--- src/rtl/reg_share_pkg.sv ---
// Shared types and defaults for the shared-register round-robin arbiter.
// Consumed by rr_pick and reg_share_arbiter.
package reg_share_pkg;

   typedef enum logic {
      ST_IDLE  = 1'b0,
      ST_GRANT = 1'b1
   } state_t;

   localparam int DEF_N_REQ    = 4;
   localparam int DEF_DATA_W   = 8;
   localparam int DEF_HOLD_MAX = 4;

   // Width of an index into n requesters, never below one bit.
   function automatic int idx_width(input int n);
      return (n > 2) ? $clog2(n) : 1;
   endfunction

endpackage

--- src/rtl/reg_share_arbiter_rr_pick.sv ---
// Combinational round-robin picker: first set req bit at or above ptr, wrapping to 0.
module rr_pick
   import reg_share_pkg::*;
#(
   parameter int  N_REQ = DEF_N_REQ,
   localparam int IDX_W = idx_width(N_REQ)
) (
   input  logic [N_REQ-1:0] req,
   input  logic [IDX_W-1:0] ptr,
   output logic             valid,
   output logic [IDX_W-1:0] winner,
   output logic [N_REQ-1:0] onehot
);

   int               scan_idx;
   logic [IDX_W-1:0] cand;

   // NOTE: every output gets a default before the loop, so no path through the block infers a latch.
   always_comb begin
      valid    = 1'b0;
      winner   = '0;
      onehot   = '0;
      scan_idx = 0;
      cand     = '0;
      // Scan farthest-first so the candidate closest to ptr is written last and wins.
      for (int k = N_REQ - 1; k >= 0; k--) begin
         scan_idx = int'(ptr) + k;
         if (scan_idx >= N_REQ) scan_idx = scan_idx - N_REQ;
         cand = IDX_W'(scan_idx);
         if (req[cand]) begin
            valid        = 1'b1;
            winner       = cand;
            onehot       = '0;
            onehot[cand] = 1'b1;
         end
      end
   end

endmodule

--- src/rtl/reg_share_arbiter.sv ---
// Round-robin arbiter loading one requester's lane into a shared register, with ack pulse.
// Define ARB_HOLD_EN to let an owner make up to HOLD_MAX back-to-back writes per grant.
module reg_share_arbiter
   import reg_share_pkg::*;
#(
   parameter int  N_REQ    = DEF_N_REQ,
   parameter int  DATA_W   = DEF_DATA_W,
   parameter int  HOLD_MAX = DEF_HOLD_MAX,
   localparam int IDX_W    = idx_width(N_REQ)
) (
   input  logic                    ck,
   input  logic                    reset,
   input  logic [N_REQ-1:0]        req,
   input  logic [N_REQ*DATA_W-1:0] wdata,
   output logic [N_REQ-1:0]        gnt,
   output logic [IDX_W-1:0]        owner,
   output logic                    busy,
   output logic                    ack,
   output logic [DATA_W-1:0]       q
);

   state_t             state, state_nxt;
   logic [IDX_W-1:0]   ptr, ptr_nxt, owner_nxt;
   logic [N_REQ-1:0]   gnt_nxt;
   logic               ack_nxt;
   logic [DATA_W-1:0]  q_nxt;
   logic [DATA_W-1:0]  lane [N_REQ];
   logic               owner_req;
   logic               pick_valid;
   logic [IDX_W-1:0]   pick_idx;
   logic [N_REQ-1:0]   pick_onehot;
`ifdef ARB_HOLD_EN
   logic [3:0]         cnt, cnt_nxt;
`endif

   rr_pick #(.N_REQ(N_REQ)) u_pick (
      .req    (req),
      .ptr    (ptr),
      .valid  (pick_valid),
      .winner (pick_idx),
      .onehot (pick_onehot)
   );

   always_comb begin
      for (int i = 0; i < N_REQ; i++) lane[i] = wdata[i*DATA_W +: DATA_W];
   end

   // NOTE: state and datapath flops use <= only; the comb blocks below use = only.
   always_ff @(posedge ck or posedge reset) begin
      if (reset) begin
         state <= ST_IDLE;
         ptr   <= '0;
         owner <= '0;
         gnt   <= '0;
         ack   <= 1'b0;
         q     <= '0;
`ifdef ARB_HOLD_EN
         cnt   <= '0;
`endif
      end else begin
         state <= state_nxt;
         ptr   <= ptr_nxt;
         owner <= owner_nxt;
         gnt   <= gnt_nxt;
         ack   <= ack_nxt;
         q     <= q_nxt;
`ifdef ARB_HOLD_EN
         cnt   <= cnt_nxt;
`endif
      end
   end

   always_comb begin
      state_nxt = state;
      ptr_nxt   = ptr;
      owner_nxt = owner;
      gnt_nxt   = gnt;
      ack_nxt   = 1'b0;
      q_nxt     = q;
      owner_req = req[owner];
`ifdef ARB_HOLD_EN
      cnt_nxt   = cnt;
`endif
      case (state)
         ST_IDLE: begin
            if (pick_valid) begin
               state_nxt = ST_GRANT;
               gnt_nxt   = pick_onehot;
               owner_nxt = pick_idx;
               ptr_nxt   = (pick_idx == IDX_W'(N_REQ - 1)) ? '0 : pick_idx + 1'b1;
`ifdef ARB_HOLD_EN
               cnt_nxt   = '0;
`endif
            end
         end
         ST_GRANT: begin
            // A dropped owner request cancels the write: q holds and no ack.
            if (owner_req) begin
               q_nxt   = lane[owner];
               ack_nxt = 1'b1;
            end
`ifdef ARB_HOLD_EN
            if (owner_req) cnt_nxt = cnt + 4'd1;
            if (!(owner_req && (({1'b0, cnt} + 5'd1) < 5'(HOLD_MAX)))) begin
               state_nxt = ST_IDLE;
               gnt_nxt   = '0;
            end
`else
            state_nxt = ST_IDLE;
            gnt_nxt   = '0;
`endif
         end
         default: state_nxt = ST_IDLE;
      endcase
   end

   always_comb begin
      busy = (state == ST_GRANT);
   end

endmodule

--- config.mk ---
export PLATFORM = ihp-sg13g2
export DESIGN_NAME = reg_share_arbiter
export DESIGN_NICKNAME = d
export VERILOG_FILES = /design/src/rtl/reg_share_pkg.sv /design/src/rtl/reg_share_arbiter_rr_pick.sv /design/src/rtl/reg_share_arbiter.sv
export SDC_FILE = /design/constraint.sdc
export NUM_CORES = 1
export LEC_CHECK = 0
export ABC_AREA = 1
export BUFFER_PORTS_ARGS = -buffer_cell sg13g2_buf_2
export CAP_MARGIN = 15
export CORE_AREA = 18 18 95 98
export DETAILED_ROUTE_END_ITERATION = 12
export DIE_AREA = 0 0 113 116
export PLACE_DENSITY_LB_ADDON = 0.15
export SLEW_MARGIN = 10
export SYNTH_ARGS = -nofsm -noshare
export SYNTH_HDL_FRONTEND = slang
export SYNTH_HIERARCHICAL = 1
export SYNTH_SLANG_ARGS = --single-unit
--- constraint.sdc ---
create_clock -name ck -period 2.16 [get_ports ck]
set_input_delay 0 -clock ck [delete_from_list [all_inputs] [get_ports ck]]
set_output_delay 0 -clock ck [all_outputs]
set_load 0.03 [all_outputs]
==> reports/results.tsv, run 1 <==
metric	value	unit
clock network power share	7.6	%
Psw	901	uW
PostCTS Resize Cnt	0	
Clock Latency Late Sink	180	ps
R2R depth	10	
Antenna Nets Post-Route	0	
status	complete, no violations	
Syn. warnings	4	
Overflow after GRT	0	
core footprint	5770	um^2
Initial DRT Pass Iterations	4	
area added between synthesis and finish	17.2	%
Fmax achieved	0.665	GHz
worst slew margin relative to its limit	90.8	%
# setup viols final	0	
pins over their fanout limit	0	
number of fill cells	371	
Clock Sinks	18	
Pint	1.23	mW
fin util	58.2	%
CTS tree	done	
Flop pwr share	36.0	%
Vias/cell	5.14	
R2R Path End	owner[0]	
CTS Buf Count	5	
power density cells	634	nW/um^2
crit path max fanout	8	
die area	13100	um^2
WHS	116	ps
synthesized flop and latch total	18	
reg-to-reg slack, setup	660	ps
Layout Skew	4.37	ps
Gate Count Post-Synth	238	
Worst EP required	2230	ps
commonest non-fill, non-tap cells in the layout	nand2_1, buf_2, nand2_2	
vias in the first global route	1560	
GRT Util Overall	6.15	%
Netlist cell types	25	
TAP cells	0	
share of the synthesized area in the top cell type	30.8	%
# H-tree levels	2	
commonest non-fill, non-tap cell in the layout	nand2_1	
max_cap viols	0	
share of the yosys chip area belonging to registers	30.8	%
Slew Limit Fails	0	
Vias	1579	
setup TNS	0	ps
Hold Crit Class	in -> async	
die height	116	um
DRC	0	
WL/cell	19.1	um
post-synthesis cell area	2860	um^2
initial drt markers	85	
top post-synthesis cells by area	dfrbpq_1, nand2_1, nand2_2	
antenna violations before repair	0	
CTS Hold Bufs	0	
Arrival @ worst endpoint	1570	ps
Die W	113	um
Max IR drop VDD	7.33	mV
Hold Vio Cnt, Final	0	
FP Rows	20	
crit path kind	reg -> reg	
I/O pins	54	
critical path launch point type	flop	
Pleak	162	nW
first-pass GRT wire length	9200	um
switching share of total power	42.3	%
Initial Util	49.6	%
ratio of cells with drive above 1 in the final layout	30.6	%
# diodes	0	
Design Power	2.13	mW
combinational power share	56.3	%
Min Clock Period, post-route	1500	ps
syn_nets	276	
worst r2r src	ptr[0]	
Syn Area/Cell	12.0	um^2
dominant cell type by area after synthesis	dfrbpq_1	
RSZ-0062 raised after global routing	false	
# port buffers	53	
Clock Pin Slew Worst Setup and Hold Paths	40	ps
dpl hpwl	4900	um
largest net degree at the start of global routing	9	
Least-Margin Pin Slew	232	ps
Worst setup EP type	flop	
clock root buffer master	buf_4	
deepest clock path buffer count	2	
routability cong.	0.501	
fin nets	345	
Post CTS Setup Buffer Count	0	
final WL	5870	um
period utilization	69.6	%
## cells by family after synthesis
logic type,Yosys count,synth area share (%)
compound gates,15,5.13
xor+xnor,2,1.01
buf+inv,24,11.1
flops,18,30.8
simple gates,179,52.0
## final cells by class
type | instances | area (um^2) | area share (%)
clock buffer | 5 | 72.6 | 2.16
clock inverter | 2 | 10.9 | 0.324
inverter | 17 | 131 | 3.89
multi-input combinational | 196 | 1660 | 49.6
sequential | 18 | 882 | 26.3
timing repair buffer | 69 | 597 | 17.8
## synth_stat cells
| cell | count |
|---|---|
| xnor2_1 | 2 |
| nand2b_1 | 2 |
| nor2b_1 | 17 |
| dfrbpq_1 | 18 |
| inv_1 | 13 |
| buf_8 | 1 |
| inv_16 | 1 |
| nor3_1 | 1 |
| a21oi_1 | 3 |
| buf_16 | 3 |
| a21oi_2 | 1 |
| buf_2 | 3 |
| nand3_1 | 16 |
| nor2_2 | 9 |
| inv_2 | 2 |
| nor2b_2 | 2 |
| nand2_1 | 99 |
| nand2_2 | 19 |
| inv_4 | 1 |
| a22oi_1 | 1 |
| or2_1 | 1 |
| o21ai_1 | 9 |
| nor2_1 | 12 |
| a21o_1 | 1 |
| nor3_2 | 1 |
## through the flow
stage / area [um^2] / setup slack (ps) / std cells
floorplan: 2860 / 1010 / 238
global placement: 3270 / 725 / 300
detailed placement: 3270 / 691 / 300
CTS: 3360 / 662 / 307
global route: 3360 / 493 / 307
finish: 3360 / 656 / 307
## sequential cells by signal, summed over array words and instances (netlist names)
signal and flops:
q 8, ack 1, gnt 4, ptr 2
busy 1, owner 2
## critical path, stage by stage (launching register included)
cell and delay (ps):
dfrbpq_1 260, buf_1 230, nor2_2 90, a21oi_1 170, nor3_1 70, nand2_1 50
nor2b_2 130, inv_1 80, buf_1 130, nor2b_1 90, a21o_1 90
## power by group through the flow
stage	Combinational (mW)	Clock (mW)	Sequential [mW]
2_1_floorplan	0.875	0	0.883
3_3_place_gp	1.19	0	0.774
4_1_cts	1.21	0.168	0.771
3_5_place_dp	1.20	0	0.775
6_report	1.20	0.162	0.767
5_1_grt	1.34	0.182	0.783
## layer usage
metal	global-route usage, %	vias to the layer above	routed length (um)
Metal5	0	-	0
Metal4	0	0	116
Metal3	9.15	29	2470
Metal2	16.1	663	3280
Metal1	-	887	-
## worst max-delay path by stage
stage                     startpoint       end  cells past startpoint  slack (ps)
final                         ptr[0]  owner[0]                     10         660
after global routing          ptr[0]  owner[0]                     10         490
after CTS                     ptr[0]  owner[0]                     10         660
after detailed placement      ptr[0]  owner[0]                     10         690
after global placement        ptr[0]  owner[0]                     10         720
after floorplan               ptr[0]  owner[0]                     11        1010
Note: power is estimated with default switching activity, not from simulation.
==> run 2, diff against run 1 <==
Clock period 2.16 ns to 1.5 ns, I/O delays scaled along.
==> reports/results.tsv, run 2 (same netlist as run 1, synthesis figures left out) <==
metric	value	unit
core footprint	5770	um^2
Layout Skew	5.96	ps
die height	116	um
max reg flops	8	
WL/cell	19.1	um
clock root buffer master	buf_4	
worst-path cell chain	buf_4, nor2_2, nand2_2, nand2_2, nor2_2, o21ai_1, nand2_1, nand2_1, o21ai_1, nor2b_1, a21o_1	
worst slack, placed	160	ps
Vias	1565	
Hold Vio Cnt, Final	0	
CTS Hold Bufs	0	
ratio of cells with drive above 1 in the final layout	31.9	%
Arrival @ worst endpoint	1380	ps
Metal3 usage	8.84	%
largest net degree at the start of global routing	9	
initial drt markers	116	
Vias/cell	5.10	
Hold Crit Class	in -> async	
number of fill cells	361	
Fmax achieved	0.764	GHz
die area	13100	um^2
Slew Limit Fails	0	
# setup viols final	0	
Largest Register	q	
Worst EP required	1570	ps
GRT Util Overall	6.33	%
Min Clock Period, post-route	1310	ps
pins over their fanout limit	0	
Die W	113	um
Initial DRT Pass Iterations	4	
deepest clock path buffer count	2	
crit path kind	reg -> reg	
power density cells	916	nW/um^2
Pleak	163	nW
crit path max fanout	8	
final WL	5860	um
commonest non-fill, non-tap cells in the layout	nand2_1, buf_2, nand2_2	
Clock Sinks	18	
Final WS setup	191	ps
top flop regs	q (8), gnt (4)	
period utilization	87.3	%
CTS tree	done	
CTS Buf Count	5	
multi-input logic area	1670	um^2
routability cong.	0.459	
critical path launch point type	flop	
Max IR drop VDD	24.2	mV
fin nets	345	
first-pass GRT wire length	9550	um
max incr delay on CP	260	ps
slowest stage cell, crit path	dfrbpq_1	
reg-to-reg slack, setup	190	ps
# H-tree levels	2	
worst slew margin relative to its limit	89.6	%
Clock Latency Late Sink	190	ps
Least-Margin Pin Slew	260	ps
status	complete, no violations	
Antenna Nets Post-Route	0	
vias in the first global route	1598	
Post CTS Setup Buffer Count	0	
FP Rows	20	
Overflow after GRT	0	
global routing's busiest layer	Metal2	
setup TNS	0	ps
I/O pins	54	
TAP cells	0	
# port buffers	53	
dpl hpwl	4930	um
max_cap viols	0	
GR Layer Usage Metal4	0.141	%
commonest non-fill, non-tap cell in the layout	nand2_1	
area added between synthesis and finish	17.8	%
FF+latch area	884	um^2
# diodes	0	
antenna violations before repair	0	
Metal2 usage	17.2	%
Worst setup EP type	flop	
Initial Util	49.6	%
RSZ-0062 raised after global routing	false	
DRC	0	
Clock Pin Slew Worst Setup and Hold Paths	40	ps
[run 2: final timing paths]
kind	end	cells past startpoint	start
hold / removal	owner[1]	2	reset
setup reg to reg	owner[0]	11	ptr[0]
max in group asynchronous	q[7]	3	reset
setup / recovery	owner[0]	11	ptr[0]
hold reg to reg	gnt[0]	2	gnt[0]
min in group ck	gnt[3]	5	req[3]
[run 2: cell type report]
| cell class | count | area share (%) |
|---|---|---|
| timing repair buffer | 69 | 18.0 |
| sequential | 18 | 26.2 |
| multi-input combinational | 196 | 49.5 |
| clock buffer | 5 | 2.15 |
| inverter | 17 | 3.87 |
| clock inverter | 2 | 0.323 |
[run 2: metal layers]
| metal | wire [um] | share of wire (%) | vias to the layer above |
|---|---|---|---|
| Metal1 | - | - | 882 |
| Metal2 | 3320 | 57 | 653 |
| Metal3 | 2400 | 41 | 30 |
| Metal4 | 135 | 2.3 | 0 |
| Metal5 | 0 | 0 | - |
[run 2: critical path: cells and delay by family (launching register included)]
family,cells,cell delay (ps)
AND/OR/NAND/NOR,7,540
AO/OA/AOI/OAI,3,230
flip-flops,1,260
buffers and inverters,1,170
[run 2: report_power, final]
part	internal, mW	total, mW	switching [mW]
Clock	0.126	0.238	0.111
Combinational	0.668	1.72	1.05
Sequential	0.990	1.13	0.140
[run 2: what timing repair did]
action / 4_1_cts / 5_1_grt
resized for setup: 0 / 3
endpoints found under the setup margin: 0 / 5
hold endpoints to repair: 0 / 0
[run 2: per-stage QoR]
| stage | utilization [%] | hold slack, ps | power, mW | cell area (um^2) | std cells |
|---|---|---|---|---|---|
| 2_1_floorplan | - | 190 | 2.53 | 2860 | 238 |
| 3_3_place_gp | 56.8 | 256 | 2.83 | 3280 | 300 |
| 3_5_place_dp | 56.8 | 263 | 2.85 | 3280 | 300 |
| 4_1_cts | 58.2 | 109 | 3.10 | 3360 | 307 |
| 5_1_grt | 58.5 | 112 | 3.35 | 3370 | 307 |
| 6_report | 58.5 | 106 | 3.09 | 3370 | 307 |
==> run 3, diff against run 2 <==
Settings changed: BUFFER_PORTS_ARGS -buffer_cell sg13g2_buf_2 to -buffer_cell sg13g2_buf_4, HOLD_SLACK_MARGIN set to 0.05.
==> reports/results.tsv, run 3 (same netlist as run 1, synthesis figures left out) <==
metric	value	unit
Placed Instance Area	3580	um^2
Vias	1564	
final WL	6270	um
Initial Util	49.6	%
post-route cell area	3660	um^2
Clock Pin Slew Worst Setup and Hold Paths	40	ps
Design Power	3.21	mW
fin nets	347	
Slew Limit Fails	0	
Initial DRT Pass Iterations	4	
antenna violations before repair	0	
crit path kind	reg -> reg	
Max IR drop VDD	10.6	mV
Pleak	156	nW
Arrival @ worst endpoint	1430	ps
clock root buffer master	buf_4	
Fmax achieved	0.726	GHz
Layout Skew	4.22	ps
# placed instances	302	
PostCTS Resize Cnt	0	
CTS Hold Bufs	0	
commonest non-fill, non-tap cell in the layout	nand2_1	
# diodes	0	
# setup viols final	0	
ratio of cells with drive above 1 in the final layout	31.1	%
core footprint	5770	um^2
TAP cells	0	
I/O pins	54	
CTS Buf Count	5	
period utilization	91.8	%
die area	13100	um^2
worst slew margin relative to its limit	89.6	%
initial drt markers	56	
pins over their fanout limit	0	
Hold Vio Cnt, Final	0	
critical path launch point type	flop	
Worst EP required	1550	ps
power density cells	877	nW/um^2
setup TNS	0	ps
Clock Sinks	18	
FP Rows	20	
Worst setup EP type	flop	
routability cong.	0.458	
# port buffers	53	
dpl hpwl	5310	um
Vias/cell	5.06	
Final Non-Filler Cells	309	
area added between synthesis and finish	27.9	%
Final WS setup	123	ps
Hold Crit Class	in -> async	
GRT Util Overall	6.66	%
WHS	93.0	ps
fin util	63.5	%
Die W	113	um
deepest clock path buffer count	2	
die height	116	um
Largest Register	q	
# H-tree levels	2	
Clock Latency Late Sink	180	ps
Min Clock Period, post-route	1380	ps
status	complete, no violations	
max reg flops	8	
commonest non-fill, non-tap cells in the layout	nand2_1, buf_4, nand2_2	
first-pass GRT wire length	9860	um
Overflow after GRT	0	
largest net degree at the start of global routing	9	
worst slack, placed	151	ps
Antenna Nets Post-Route	0	
vias in the first global route	1552	
Least-Margin Pin Slew	260	ps
RSZ-0062 raised after global routing	false	
WL/cell	20.3	um
CTS tree	done	
Post CTS Setup Buffer Count	0	
DRC	0	
top flop regs	q (8), gnt (4)	
crit path max fanout	8	
max_cap viols	0	
==> run 3: report_power, final <==
| part | internal [mW] | switching (mW) |
|---|---|---|
| clock | 0.126 | 0.111 |
| combinational | 0.770 | 1.08 |
| sequential | 0.987 | 0.134 |
==> run 3: layout make-up <==
type / instances / area (um^2)
Multi-Input combinational cell: 196 / 1660
Fill cell: 321 / 2110
Timing Repair Buffer: 71 / 904
Clock inverter: 2 / 10.9
Sequential cell: 18 / 882
Clock buffer: 5 / 72.6
Inverter: 17 / 131
==> run 3: layer usage <==
metal | routed length, um | GRT usage, % | vias up | part of all wire [%]
Metal5 | 0 | 0 | - | 0
Metal3 | 2550 | 9.29 | 21 | 41
Metal1 | - | - | 888 | -
Metal4 | 113 | 0 | 0 | 1.8
Metal2 | 3610 | 18.3 | 655 | 58
==> run 3: worst paths after layout <==
kind / startpoint / to / slack (ps) / depth (start not counted)
worst max-delay path: ptr[0] / ptr[1] / 120 / 9
worst min-delay path: reset / gnt[0] / 90 / 2
worst max register to register: ptr[0] / ptr[1] / 120 / 9
worst min register to register: gnt[0] / gnt[0] / 290 / 2
max in group asynchronous: reset / q[4] / 1100 / 3
min in group ck: req[3] / gnt[3] / 120 / 5
==> run 3: worst max-delay path, cell delays in order, from the launching register on <==
cell and delay (ps):
dfrbpq_1 310, buf_2 180, a21oi_1 130, nor3_1 110, nand2_1 80, nor2b_2 110, inv_1 70, buf_1 150
nand2_1 70, o21ai_1 40
